## config.mk

```make
export PLATFORM = ihp-sg13g2
export DESIGN_NAME = affine_ctrl_3d
export DESIGN_NICKNAME = d
export VERILOG_FILES = /design/src/rtl/affine_ctrl_3d.sv
export SDC_FILE = /design/constraint.sdc
export NUM_CORES = 1
export LEC_CHECK = 0
export BUFFER_PORTS_ARGS = -buffer_cell sg13g2_buf_4
export CORE_MARGIN = 20
export CORE_UTILIZATION = 57
export DETAILED_ROUTE_END_ITERATION = 7
export HOLD_SLACK_MARGIN = 0.15
export PLACE_DENSITY = 0.88
export REMOVE_ABC_BUFFERS = 1
export SLEW_MARGIN = 20
export SYNTH_ARGS = -nofsm -noshare
export SYNTH_HDL_FRONTEND = slang
export SYNTH_SLANG_ARGS = --single-unit
```

## constraint.sdc

```tcl
create_clock -name clk -period 2.3 [get_ports clk]
set_input_delay 0.115 -clock clk [delete_from_list [all_inputs] [get_ports clk]]
set_output_delay 0.115 -clock clk [all_outputs]
set_load 0.01 [all_outputs]
```

## src/rtl/affine_ctrl_3d.sv

```systemverilog
// Three-deep affine loop-nest sequencer: after a flush it strobes valid once
// per II cycles while walking ctrl_vars over E0 x E1 x E2 in row-major order.
module affine_ctrl_3d #(
    parameter int unsigned E0          = 1,
    parameter int unsigned E1          = 64,
    parameter int unsigned E2          = 64,
    parameter int unsigned START_DELAY = 0,
    parameter int unsigned II          = 1
) (
    input  logic             clk,
    input  logic             rst,
    input  logic             flush,
    input  logic             stall,
    output logic             valid,
    output logic [2:0][15:0] ctrl_vars,
    output logic             last,
    output logic             done
);

    typedef enum logic [1:0] {IDLE, DELAY, RUN, DONE} state_t;

    localparam logic [15:0] MAX0     = 16'(E0 - 1);
    localparam logic [15:0] MAX1     = 16'(E1 - 1);
    localparam logic [15:0] MAX2     = 16'(E2 - 1);
    localparam logic [31:0] PH_LAST  = 32'(II - 1);
    localparam logic [31:0] DLY_LAST = 32'(START_DELAY) - 32'd1;

    state_t           state, state_n;
    logic [31:0]      phase, phase_n, base_phase;
    logic [31:0]      dcnt, dcnt_n;
    logic [2:0][15:0] idx, idx_n, base_idx;
    logic             run_now, issue, at_end, wrap2, wrap1;

    always_comb begin
        state_n    = state;
        phase_n    = phase;
        dcnt_n     = dcnt;
        idx_n      = idx;
        base_idx   = idx;
        base_phase = phase;
        run_now    = 1'b0;
        issue      = 1'b0;

        // A flush restarts from index 0; with no delay the flush cycle itself
        // may issue iteration 0 so the first strobe lands one cycle later.
        if (flush) begin
            base_idx   = '0;
            base_phase = '0;
            idx_n      = '0;
            phase_n    = '0;
            dcnt_n     = '0;
            state_n    = (START_DELAY > 0) ? DELAY : RUN;
            run_now    = (START_DELAY == 0) && !stall;
        end else if (!stall) begin
            case (state)
                DELAY: begin
                    if (dcnt == DLY_LAST) begin
                        state_n = RUN;
                        run_now = 1'b1;
                    end else begin
                        dcnt_n = dcnt + 32'd1;
                    end
                end
                RUN:     run_now = 1'b1;
                default: ;
            endcase
        end

        wrap2  = (base_idx[2] == MAX2);
        wrap1  = (base_idx[1] == MAX1);
        at_end = wrap2 && wrap1 && (base_idx[0] == MAX0);

        if (run_now) begin
            if (base_phase == '0) begin
                issue    = 1'b1;
                idx_n[2] = wrap2 ? 16'd0 : base_idx[2] + 16'd1;
                idx_n[1] = !wrap2 ? base_idx[1] : (wrap1 ? 16'd0 : base_idx[1] + 16'd1);
                idx_n[0] = !(wrap2 && wrap1) ? base_idx[0] :
                           ((base_idx[0] == MAX0) ? 16'd0 : base_idx[0] + 16'd1);
                phase_n  = (II > 1) ? 32'd1 : 32'd0;
                if (at_end) state_n = DONE;
            end else begin
                phase_n = (base_phase == PH_LAST) ? 32'd0 : base_phase + 32'd1;
            end
        end
    end

    always_ff @(posedge clk) begin
        if (rst) begin
            state     <= IDLE;
            phase     <= '0;
            dcnt      <= '0;
            idx       <= '0;
            valid     <= 1'b0;
            last      <= 1'b0;
            done      <= 1'b0;
            ctrl_vars <= '0;
        end else begin
            state <= state_n;
            phase <= phase_n;
            dcnt  <= dcnt_n;
            idx   <= idx_n;
            valid <= issue;
            last  <= issue && at_end;
            // done trails the final strobe by one cycle
            done  <= !flush && (state == DONE);
            if (flush || issue) ctrl_vars <= base_idx;
        end
    end

endmodule

```

# ---- Word-level counts from Yosys, hierarchy flattened
# Cells that the tools add are included.
dict set report totals {
  regBits 165
  inputBits 4
  output_inout_bits 51
}
dict set report op_classes {
  n_addsub 5
  n_eq_ne 6
  mux 24
  bitwise 2
  n_reduce_logical 11
}
# op count
set op_table {}
lappend op_table {{two-way mux 48 bit} 3}
lappend op_table {{two-way mux 32 bit} 3}
lappend op_table {{two-way mux 16 bit} 5}
lappend op_table {{adder 32 x 1 -> 32 bit (second input constant)} 2}
lappend op_table {{adder 16 x 1 -> 16 bit (second input constant)} 3}
lappend op_table {{== test 16 x 6 -> 1 bit (second input constant)} 2}
lappend op_table {{== test 32 bit (second input constant)} 1}
lappend op_table {{logical NOT 32 bit} 1}
lappend op_table {{logical NOT 16 bit} 1}
lappend op_table {{two-way mux 2 bit} 7}
lappend op_table {{two-way mux 1 bit} 5}
lappend op_table {{== test 2 bit (second input constant)} 2}
lappend op_table {{logical AND 1 bit} 4}
lappend op_table {{AND reduction 3 bit} 1}
lappend op_table {{== test 2 x 1 -> 1 bit (second input constant)} 1}
lappend op_table {{logical NOT 1 bit} 2}
lappend op_table {{NOT 1 bit} 2}
lappend op_table {{case mux 1 bit (2 select lines)} 1}
lappend op_table {{OR reduction 2 bit} 1}
lappend op_table {{logical OR 1 bit} 1}

# ---- Longest topological paths before layout
# Gate-level depths: netlist of run 1.
dict set report logic_depth {
  word_depth 8
  depth_mapped 12
}

# ---- Worst setup path before layout of run 1
# Ideal clock, no wire load.
dict set report synth_timing {
  path_kind {register to register}
  start {register dcnt[15]}
  end {register idx[22] (netlist name)}
  arrival_time_ps 1459
  required_ps 2175
  slack_ps 716
  stages_incl_launch_ff 11
  path_buffers 4
  synth_period_minus_slack_ps 1584
  path_cell_list {dfrbpq_1 -> and4_1 -> buf_8 -> and4_1 -> buf_8 -> nand4_1 -> buf_8 -> a221oi_1 -> buf_8 -> nand3b_1 -> a21oi_2}
}
dict set report synth_between {
  elab_chain_cells 6
}
# element line_no
set synth_rtl {}
lappend synth_rtl {{from (decl)} 30} ;# logic [31:0] dcnt, dcnt_n;
lappend synth_rtl {{from (signal assigned)} 101} ;# dcnt <= dcnt_n;
lappend synth_rtl {{== test 32 bit} 57} ;# if (dcnt == DLY_LAST) begin
lappend synth_rtl {{two-way mux 1 bit} 57}
lappend synth_rtl {{case mux 1 bit (2 select lines)} 55} ;# case (state)
lappend synth_rtl {{two-way mux 1 bit} 54} ;# end else if (!stall) begin
lappend synth_rtl {{two-way mux 1 bit} 46} ;# if (flush) begin
lappend synth_rtl {{two-way mux 48 bit} 73} ;# if (run_now) begin
lappend synth_rtl {{to (signal assigned)} 102} ;# idx <= idx_n;
lappend synth_rtl {{to (decl)} 31} ;# logic [2:0][15:0] idx, idx_n, base_idx;
# No other way between the ends.
# A chain may end at the register's enable or synchronous reset.

# ---- Worst setup path after layout of run 1
dict set report layout_timing {
  start {register dcnt[15]}
  end {register ctrl_vars[2] (netlist name)}
}
dict set report layout_between {
  elab_chain_cells 7
}
# element line_no
set layout_rtl {}
lappend layout_rtl {{== test 32 bit} 57}
lappend layout_rtl {{two-way mux 1 bit} 57}
lappend layout_rtl {{case mux 1 bit (2 select lines)} 55}
lappend layout_rtl {{two-way mux 1 bit} 54}
lappend layout_rtl {{two-way mux 1 bit} 46}
lappend layout_rtl {{two-way mux 1 bit} 73}
lappend layout_rtl {{logical OR 1 bit} 107} ;# if (flush || issue) ctrl_vars <= base_idx;
lappend layout_rtl {{to (signal assigned)} 107}
lappend layout_rtl {{to (decl)} 15} ;# output logic [2:0][15:0] ctrl_vars,
# No other way between the ends.

==> results, run 1 <==
- The tightest hold path in the finished design has a slack of 0.300 ns.
- The initial cell density of the core is between 50 and 60%.
- The synthesized area per cell is between 15 and 20 sq um.
- Global routing consumed, over all layers together, a little under a tenth of the routing resources.
- The instance count of the mapped netlist is 1009.
- The worst-case headroom to the max-slew limit is 75.1%.
- The flow ran to the end, but the final reports show violations.
- The DRC violation count after routing is 0.
- The mean routed wirelength per cell is 23.4 um.
- The peak supply drop is between 20 and 25 mV.
- The clock arrives with between 0.01 and 0.015 ns of skew.
- The post-synthesis cell type with the largest combined area is dfrbpq_1.
- The number of H-tree levels is 5.
- The number of port buffers is 54.
- In this run, placement finished with an instance count of ~1200.
- The pin slew with the least headroom to its limit is about 0.63 ns.
- The length of the first detailed-routing pass in iterations is 5.
- The capture point of the worst reg-to-reg path is ctrl_vars[2].
- The tap cell count is 0.
- The worst path meets setup with about 0.27 ns of slack.
- The number of max-fanout violations in the final report came to 1.
- The final net count is between 1000 and 1500.
- The setup path with the least slack is of type flop to flop.
- The commonest register cell after synthesis is dfrbpq_1.
- Summed over all layers, the routed wires come to 29.8 mm.
- The class of the tightest hold or removal check is flop to flop.
- Setup violations remaining at the end of the flow were counted as 0.
- 0 antenna diodes ended up in the layout.
- Prior to clock tree synthesis, the placed netlist has a worst setup slack of around 0.21 ns.
- The combined flip-flop and latch cell area is 8080 sq um.
- In this run the worst setup path terminates at ctrl_vars[2].
- Timing would allow up to around 500 MHz.
- The cell leakage power is about 0.66 uW.
- The worst reg2reg path depth is 8.
- For this run, the register share of the synthesized area comes to 49.3%.
- The clock latency on the worst-skew pair is between 0.3 and 0.4 ns.
- The full die area is roughly 44000 sq um.
- The number of vias in the routed layout is slightly below 8000.
- The unique cell type count in the Yosys netlist is 38.
- The wire-length estimate of the detail-placed layout is roughly 21 mm.
- TritonCTS created slightly below 50 clock buffers.
- The floorplan has 44 rows.
- After detailed placement, the total cell area comes to approximately 18000 sq um.
- The number of filler cells placed in the layout is 1277.
- The floorplan step defined a core boundary enclosing 28200 sq um.
- No sink is reached through more buffers than the 3 on the longest clock path.
- The final hold violation count is 0.
- The clock-pin slew on the worst setup and hold paths is roughly 0.030 ns.
- The post-synthesis to final-layout area growth is 19.5%.
- The largest fanout on the critical path is 8.
- In the layout the commonest cells are dfrbpq_1 (165), tiehi (165), nand2_1 (135).
- The number of buffers inserted to repair setup after CTS is 0.
- The fraction of synthesized cell area taken by the top area cell type is about 50%.
- The power per cell area is between 300 and 400 nW/um^2.
- The data arrival at the endpoint of the critical path is 2.27 ns.
- From left edge to right edge, the die measures 210 um.
- The number of antenna violations at the first check in global routing came to 0.
- At the worst endpoint, the required time is approximately 2.5 ns.
- The synthesized netlist occupies a cell area of approximately 16000 sq um.
- The share of the cycle needed by the critical path after routing is between 80% and 90%.
- In this run the critical register-to-register path is launched from dcnt[15].
- The non-filler instance count after layout is approximately 1300.
- The post-route antenna net violation count is 0.
- The max-slew violation count is 0.
- Subtracting the final worst setup slack from the clock period gives between 2 and 2.5 ns.
- The number of synthesized register bits is between 150 and 200.
- The buffer type at the clock tree root is buf_8.
- The max-capacitance violation count is 0.
- The number of global-route vias before repair was between 7000 and 8000.
- The die outline height is roughly 210 um.
- The launching element of the worst setup path is dcnt[15].
- Dividing the detail-routed via count by the number of cells gives 6.13.
- The detailed router's first-iteration violation count is about 610.
- Setup repair after global routing left no endpoint under its margin.
- TritonCTS built the clock tree.
- After synthesis, the cell types taking the most area are dfrbpq_1 (49%), nand2_1 (6.0%), a21oi_1 (5.9%), nor2_1 (3.7%), nand3_1 (2.9%).
- Global routing finished with a remaining overflow of 0.
- Counting every sink on the clock net gives about 170.
- At the end of the flow the core is filled with cells to between 60% and 70%.
- The finished layout cell area is approximately 20000 sq um.
- STA classifies the critical path startpoint as a flop.
- Pin placement for this block handled 55 I/O pins.
- Summing all multi-input logic gate instances after layout gives about 7000 sq um.
- The final reports fail on fanout limit.
- The pin count of the biggest net entering global routing is 17.
- Across all register-to-register paths, the minimum setup slack is ~0.27 ns.
- The weighted congestion reported at the end of routability-driven placement is 0.520.
- The type of destination of the critical path is a flop.
- Cells with a size suffix above 1 make up 11.0% of the layout.
- The wire length of the first global-routing pass is 48.5 mm.
- For this run, the number of Yosys warnings is 1.
- Counting instances, the worst hold path has a depth of 2.
==> state kept, by name (all words and copies together), names as in the netlist <==
signal     cells
ctrl_vars     48
idx           48
dcnt          32
phase         32
state          2
done           1
last           1
valid          1
==> metrics by stage <==
stage | power (uW) | TNS [ns]
after floorplan | 4010 | -26.90
after global placement | 4070 | 0
after detailed placement | 4070 | 0
after CTS | 7080 | 0
after global routing | 7250 | 0
final | 7080 | 0
==> final cells by class <==
class / count / share of cell area (%)
clock buffers: 49 / 7.67
clock inverters: 5 / 0.139
inverters: 31 / 0.888
multi-input cells: 720 / 36.5
flip-flops and latches: 165 / 41.2
tie cells: 165 / 6.11
repair buffers: 138 / 7.46
==> how the worst min path moves through the flow <==
stage / endpoint / slack (ns) / startpoint
floorplan: idx[1] / 0.17 / rst
global placement: ctrl_vars[19] / 0.29 / ctrl_vars[19]
detailed placement: phase[26] / 0.29 / rst
CTS: phase[26] / 0.29 / rst
global route: phase[26] / 0.31 / rst
finish: ctrl_vars[12] / 0.30 / ctrl_vars[12]
==> where the power goes <==
| group | switching [uW] | internal (uW) |
|---|---|---|
| clock network | 956 | 2070 |
| registers | 2.82 | 3890 |
| logic | 123 | 39.0 |
==> synthesized netlist by cell type, types with 6 or more instances <==
master and number:
nor4_1 17, and4_1 11, or3_1 22, and3_1 9, buf_8 13, nand3_1 53, buf_2 19, a221oi_1 9
and2_1 41, a21oi_1 106, o21ai_1 36, buf_4 8, nor2b_1 8, nor2_1 83, nand2_1 135, nor4_2 10
mux2_1 20, nand2b_1 13, or2_1 6, dfrbpq_1 165, nand4_1 41, inv_1 30, nor3_2 7, xor2_1 22
a21o_1 17, buf_1 51, nor3_1 17, xnor2_1 15, nand3b_1 10
==> per-layer routing <==
| metal | GRT usage [%] | routed length (um) | vias to the layer above |
|---|---|---|---|
| Metal1 | - | - | 3957 |
| Metal2 | 24.4 | 16300 | 3553 |
| Metal3 | 13.0 | 11900 | 281 |
| Metal4 | 0.171 | 1480 | 8 |
| Metal5 | 0 | 36 | - |
==> critical path: stages (launching register included) <==
cell and delay (ns):
dfrbpq_1 0.20, and4_1 0.24, and4_1 0.26, nand4_1 0.21, a22oi_1 0.49, buf_2 0.21
buf_1 0.12, nand2_1 0.08, a21oi_1 0.09
==> cells by family (layout without fill, tap and decap cells) <==
family | count (synthesis) | after routing | share of synthesized area, %
AO/OA/AOI/OAI | 175 | 175 | 10.5
XOR/XNOR | 37 | 37 | 3.27
buffers and inverters | 123 | 223 | 7.03
flip-flops | 165 | 165 | 49.3
multiplexers | 20 | 20 | 2.21
other | 1 | 165 | 0.0442
AND/OR/NAND/NOR | 488 | 488 | 27.6
==> repair_timing <==
item                                   4_1_cts  5_1_grt
setup endpoints to repair                    0        0
endpoints found under the hold margin       15        0
gates resized for setup                      0        0
hold buffers                                 3        0
(Power assumes the default switching activity.)
==> inputs of run 2 (changes only) <==
--- a/config.mk
+++ b/config.mk
@@ -7,7 +7,7 @@
 export LEC_CHECK = 0
 export BUFFER_PORTS_ARGS = -buffer_cell sg13g2_buf_4
 export CORE_MARGIN = 20
-export CORE_UTILIZATION = 57
+export CORE_UTILIZATION = 55
 export DETAILED_ROUTE_END_ITERATION = 7
 export HOLD_SLACK_MARGIN = 0.15
 export PLACE_DENSITY = 0.88
==> constraint.sdc (replaced) <==
create_clock -name clk -period 1.8 [get_ports clk]
set_input_delay 0.09 -clock clk [delete_from_list [all_inputs] [get_ports clk]]
set_output_delay 0.09 -clock clk [all_outputs]
set_load 0.01 [all_outputs]
==> run 2 against run 1 <==
  * Critical endpoint is now phase[6]
  * Flip-flop and latch count is the same
  * Clock power grew 28%
  * Clock skew grew 0.0020 ns
  * The flow still finishes with violations (fanout limit)
  * Cell count grew 3.1%
  * Wire length grew 2.6%
  * Non-clock buffer count grew 39
  * Sequential power grew 28%
  * Sequential share of layout area shrank 0.77 points
==> results, run 2 (synthesis results as in run 1) <==
- The flow ran to the end, but the final reports show violations.
- The final reports fail on fanout limit.
- The worst setup path is launched from a flop.
- The power per cell area is 453 nW/um^2 (+25%).
- The global-route total usage across every layer was 9.14% (+0.070 points).
- The average vias per placed instance is 6.04 (-1.5%).
- The clock-pin slew on the worst setup and hold paths is 0.03 ns (about the same).
- The final net count came to 1313 (+3.1%).
- The net switching power figure was 1390 uW (+28%).
- The sink count of the clock tree came to 165 (unchanged).
- The maximum clock frequency is 587 MHz (+19%).
- The die outline height is 213 um (+1.5%).
- The tap cell count is 0 (unchanged).
- The remaining global-route overflow is 0 (unchanged).
- The share of total power in sequential cells came to 54.9% (about the same).
- The largest registers in the layout are ctrl_vars: 48 flops, idx: 48 flops.
- The peak supply drop was 10.7 mV (-50%).
- The critical path start-end classification is flop to flop.
- The non-filler instance count after layout is 1312 (+3.1%).
- The post-layout worst setup margin is 0.0956 ns (-0.170 ns).
- In this run the worst hold path is classified as flop to flop.
- The combined flip-flop and latch cell area came to 8090 sq um (about the same).
- The pre-CTS worst setup slack is 0.0897 ns (-0.125 ns).
- The pin count of the biggest net entering global routing is 17 (unchanged).
- The type of destination of the critical path is a flop.
- The final hold violation count came to 0 (unchanged).
- The number of max-fanout violations in the final report was 1 (unchanged).
- The number of H-tree levels is 5 (unchanged).
- The mean routed wirelength per cell is 23.3 um (-0.48%).
- The die boundary width is 213 um (+1.5%).
- The count of standard-cell rows is 44 (unchanged).
- The top cell types in the final layout, fill and taps aside, are tiehi (165), dfrbpq_1 (161), nand2_1 (135).
- The initial cell density of the core came to 57.2% (-0.97 points).
- The buffer type at the clock tree root is buf_8.
- The aggregate routed wire length is 30.5 mm (+2.6%).
- The number of vias in the routed layout was 7920 (+1.6%).
- The cell leakage power is 0.677 uW (+2.9%).
- The max-capacitance violation count was 0 (unchanged).
- The max-slew violation count is 0 (unchanged).
- The largest fanout on the critical path is 8 (unchanged).
- The number of antenna violations at the first check in global routing is 0 (unchanged).
- The setup skew after layout was 0.0160 ns (+0.00201 ns).
- The net switching fraction of the power is 15.3% (+0.057 points).
- The library cell used most frequently in the layout, excluding fill and tap cells, is tiehi.
- The DRC violation count after routing is 0 (unchanged).
- The final-report setup violation count was 0 (unchanged).
- The internal power consumption came to 7670 uW (+28%).
- The number of global-route vias before repair was 7822 (+3.0%).
- The share of total power in the clock network is 42.7% (about the same).
- The pin slew with the least headroom to its limit is 0.384 ns (-0.242 ns).
- The share of the cycle needed by the critical path after routing was 94.7% (+6.3 points).
- The minimum hold slack is 0.298 ns (-0.00186 ns).
- TritonCTS built the clock tree.
- The detailed router's first-iteration violation count came to 592 (-3.4%).
- The length of the first detailed-routing pass in iterations is 5 (unchanged).
- The proportion of layout cells with a drive suffix above 1 is 12.5% (+1.5 points).
- The combinational share of power is 2.4% (about the same).
- The total negative slack was 0 ns (unchanged).
- The number of port buffers was 54 (unchanged).
- The I/O pin count came to 55 (unchanged).
- The wire length of the first global-routing pass is 49.5 mm (+2.0%).
- Relative to the synthesized area, the layout overhead comes to 21.9%.
- The TritonCTS buffer count was 49 (unchanged).
- The post-route antenna net violation count was 0 (unchanged).
- The placeable core region is 28700 sq um (+1.7%).
- The number of filler cells placed in the layout is 1239 (-3.0%).
- The weighted congestion reported at the end of routability-driven placement is 0.486 (-6.6%).
- The time the worst path needs with I/O delays and setup was 1.70 ns (-0.330 ns).
- The data arrival at the endpoint of the critical path is 1.94 ns (-0.33 ns).
- The number of diodes added for antenna fixing is 0 (unchanged).
- The placed wire-length estimate after detailed placement is 22.1 mm (+3.6%).
- The worst-case headroom to the max-slew limit is 84.7% (+9.6 points).
- The clock latency on the worst-skew pair was 0.38 ns (about the same).
- The required arrival time at the worst endpoint was 2.03 ns (-0.51 ns).
- The finished layout cell area is 20000 sq um (+2.0%).
- The total cell area at the placement stage is 18300 sq um (+1.7%).
- The combined area of the multi-input logic cells is 7190 sq um (+0.35%).
- The full die area is 45200 sq um (+2.9%).
- The post-placement cell count was 1248 (+2.6%).
- The maximum number of buffers from clock root to sink is 3 (unchanged).
[run 2: changes by cell type in the layout (fill, tap and decap cells not counted), sizes merged]
cell | previous run | this run
buf | 184 | 223
[run 2: path summary, 6_finish.rpt]
kind / startpoint / depth (start not counted) / slack, ns / endpoint
min reg2reg: ctrl_vars[4] / 2 / 0.30 / ctrl_vars[4]
min: ctrl_vars[4] / 2 / 0.30 / ctrl_vars[4]
max reg2reg: dcnt[17] / 9 / 0.1 / phase[6]
max: dcnt[17] / 9 / 0.1 / phase[6]
[run 2: routing by layer]
metal | wire length, um | track usage (%) | vias to the layer above
Metal2 | 16600 | 24.3 | 3608
Metal5 | 32 | 0 | -
Metal4 | 1360 | 0.158 | 6
Metal3 | 12500 | 13.3 | 275
Metal1 | - | - | 4031
[run 2: metrics by stage]
stage          util, %  power, uW
2_1_floorplan        -       5120
3_3_place_gp      63.9       5210
3_5_place_dp      63.9       5210
4_1_cts           69.5       9070
5_1_grt           69.8       9270
6_report          69.8       9060
[run 2: final cells by class]
cell class,count,share of cell area [%]
Clock buffer,49,7.52
Clock inverter,5,0.136
Inverter,31,0.871
Multi-Input combinational cell,720,35.9
Sequential cell,165,40.5
Tie cell,165,5.99
Timing Repair Buffer,177,9.10
[run 2: repair_timing]
action,CTS,global route
gates resized for setup,0,13
setup buffers,0,7
hold endpoints to repair,19,0
endpoints found under the setup margin,0,70
hold buffers,3,0
[run 2: power groups by stage]
stage               clock network [uW]  logic (uW)  registers [uW]
floorplan                            0         103            5020
global placement                     0         193            5020
detailed placement                   0         197            5020
CTS                               3900         203            4970
global route                      4060         239            4970
finish                            3870         213            4970
[run 2: critical path, stage by stage, from the launching register on]
cell and delay (ns):
dfrbpq_1 0.22, and4_1 0.20, and4_2 0.22, nand4_1 0.13, buf_4 0.12, buf_2 0.11
buf_1 0.12, a21oi_2 0.18, nand3b_1 0.17, a21oi_1 0.11
==> inputs of run 3 (changes only) <==
--- a/config.mk
+++ b/config.mk
@@ -12,6 +12,7 @@
 export HOLD_SLACK_MARGIN = 0.15
 export PLACE_DENSITY = 0.88
 export REMOVE_ABC_BUFFERS = 1
+export SETUP_SLACK_MARGIN = 0.5
 export SLEW_MARGIN = 20
 export SYNTH_ARGS = -nofsm -noshare
 export SYNTH_HDL_FRONTEND = slang
==> run 3 against run 2 <==
  * Wire length increased by 71%
  * Clock power increased by 5%
  * Clock skew shrank 0.0022 ns
  * Fmax fell by 13%
  * Critical path depth increased by 1
  * Global-route usage rose by 2.6 points
  * Via count grew 32%
  * Total power grew 4.2%
  * Critical path type unchanged
  * Sequential power barely moved
  * The flow finishes with violations (fanout limit, setup timing)
  * Utilization grew 9.8 points
  * Critical endpoint is now idx[7]
==> results, run 3 (synthesis results as in run 1) <==
- The aggregate routed wire length was 52.3 mm (+71%).
- The placed wire-length estimate after detailed placement is 22.1 mm (unchanged).
- The number of max-fanout violations in the final report is 1 (unchanged).
- The number of antenna violations at the first check in global routing is 0 (unchanged).
- The cell leakage power is 0.603 uW (-11%).
- The die outline height was 213 um (unchanged).
- The max-capacitance violation count is 0 (unchanged).
- The maximum clock frequency was 509 MHz (-13%).
- The number of global-route vias before repair is 8653 (+11%).
- The worst-case headroom to the max-slew limit is 87.1% (+2.4 points).
- The peak per-stage delay on the critical path came to 0.22 ns (about the same).
- The full die area is 45200 sq um (unchanged).
- The TritonCTS buffer count is 49 (unchanged).
- The average vias per placed instance was 7.35 (+22%).
- The die boundary width came to 213 um (unchanged).
- The dominant delay contributor by cell family on the critical path is simple AND/OR/NAND/NOR gates.
- The minimum hold slack is 0.162 ns (-0.136 ns).
- The detailed router's first-iteration violation count came to 1526 (+160%).
- The required arrival time at the worst endpoint was 2.05 ns (+0.02 ns).
- The class of the tightest hold or removal check is input port to flop.
- The length of the first detailed-routing pass in iterations came to 5 (unchanged).
- The number of vias in the routed layout was 10453 (+32%).
- The post-route antenna net violation count is 0 (unchanged).
- The type of destination of the critical path is a flop.
- The DRC violation count after routing is 0 (unchanged).
- The count of standard-cell rows is 44 (unchanged).
- The post-layout worst setup margin is -0.165 ns (-0.261 ns).
- The power per cell area is 414 nW/um^2 (-8.6%).
- The library cell used most frequently in the layout, excluding fill and tap cells, is tiehi.
- The data arrival at the endpoint of the critical path was 2.22 ns (+0.28 ns).
- The number of filler cells placed in the layout is 867 (-30%).
- Setup repair after global routing could not meet its margin everywhere.
- The slowest stage of the critical path is the nor4_2 cell.
- The number of buffers and inverters on the critical path is 4 (+1).
- The number of diodes added for antenna fixing is 0 (unchanged).
- The sink count of the clock tree is 165 (unchanged).
- The largest fanout on the critical path came to 6 (-2).
- The buffer type at the clock tree root is buf_8.
- The global-route total usage across every layer is 11.7% (+2.6 points).
- The max-slew violation count was 0 (unchanged).
- The I/O pin count is 55 (unchanged).
- The mean routed wirelength per cell is 36.8 um (+58%).
- The critical path start-end classification is flop to flop.
- The maximum number of buffers from clock root to sink is 3 (unchanged).
- The final net count was 1423 (+8.4%).
- The signal on the critical path passes through nor4_2, nand4_1, buf_2, buf_2, nor4_2, nand4_1, buf_2, buf_1, nor3_2, mux2_1.
- The peak supply drop is 6.85 mV (-36%).
- The final reports fail on fanout limit, setup timing.
- The pre-CTS worst setup slack came to 0.0897 ns (unchanged).
- The setup skew after layout was 0.0138 ns (-0.00225 ns).
- The final-report setup violation count is 19 (+19).
- The pin count of the biggest net entering global routing was 17 (unchanged).
- In the final layout, the registers with the most flip-flops are ctrl_vars: 48 flops, idx: 48 flops.
- The proportion of layout cells with a drive suffix above 1 came to 30.1% (+18 points).
- The share of the cycle needed by the critical path after routing is 109% (+14 points).
- The post-layout total power is 9440 uW (+4.2%).
- The CTS tree is done.
- The wire length of the first global-routing pass came to 61.8 mm (+25%).
- The placeable core region is 28700 sq um (unchanged).
- Compared with the post-synthesis result, the final layout area differs by 39.0%.
- Leaving out fill and tap cells, the most frequent cells in the layout are tiehi (165), buf_1 (131), dfrbpq_1 (128).
- The flow ran to the end, but the final reports show violations.
- The most frequent cell on the critical path is buf_2.
- The tap cell count is 0 (unchanged).
- The weighted congestion reported at the end of routability-driven placement is 0.486 (unchanged).
- The number of port buffers came to 54 (unchanged).
- The number of H-tree levels is 5 (unchanged).
- The time the worst path needs with I/O delays and setup is 1.97 ns (+0.261 ns).
- The kind of start point of the critical path is a flop.
- The clock-pin slew on the worst setup and hold paths is 0.03 ns (about the same).
- The final hold violation count is 0 (unchanged).
- The remaining global-route overflow came to 0 (unchanged).
- The clock latency on the worst-skew pair came to 0.38 ns (about the same).
- The pin slew with the least headroom to its limit is 0.323 ns (-0.0609 ns).
- The initial cell density of the core is 57.2% (unchanged).
- The total negative slack came to -1.07 ns (-1.07 ns).
[run 3: cell types whose count changed in the layout (fill, tap and decap cells not counted), sizes merged]
cell | previous run | this run
buf | 223 | 331
dlygate4sd3 | 3 | 5
[run 3: timing repair]
| action | 4_1_cts | 5_1_grt |
|---|---|---|
| hold buffers | 5 | 0 |
| setup endpoints to repair | 159 | 163 |
| gates resized for setup | 229 | 107 |
| setup buffers | 65 | 50 |
| pin swaps | 127 | 114 |
| hold endpoints to repair | 18 | 0 |
[run 3: report_power, final]
group          switching, uW  total, uW  internal (uW)
combinational            237        406            169
sequential              3.30       4970           4970
clock                   1410       4060           2650
total                   1650       9440           7790
[run 3: tightest hold or removal path: stages]
cell and delay [ns]:
buf_4 0.10, buf_1 0.14, nor2b_1 0.07, xnor2_1 0.08
nor2_1 0.03
[run 3: routing by layer]
metal | track usage, % | wire length, um | vias up
Metal1 | - | - | 4254
Metal2 | 32.1 | 23900 | 4981
Metal3 | 15.1 | 18400 | 1180
Metal4 | 1.96 | 9800 | 38
Metal5 | 0 | 191 | -
[run 3: final timing paths]
path | slack, ns | endpoint | startpoint | depth (start not counted)
min | 0.16 | idx[16] | flush | 5
max | -0.17 | idx[7] | phase[17] | 10
max reg2reg | -0.17 | idx[7] | phase[17] | 10
min reg2reg | 0.31 | ctrl_vars[45] | ctrl_vars[45] | 2
[run 3: layout make-up]
type | instances | area, sq um | share of cell area (%)
Inverter | 31 | 174 | 0.764
Clock buffer | 49 | 1500 | 6.60
Clock inverter | 5 | 27.2 | 0.119
Timing Repair Buffer | 287 | 3820 | 16.7
Sequential cell | 165 | 8150 | 35.7
Tie cell | 165 | 1200 | 5.25
Multi-Input combinational cell | 720 | 7930 | 34.8
[run 3: per-stage QoR]
step,instances,util (%),area (sq um)
floorplan,1081,-,16600
global placement,1248,63.9,18300
detailed placement,1248,63.9,18300
CTS,1372,75.7,21700
global route,1422,79.6,22800
finish,1422,79.6,22800
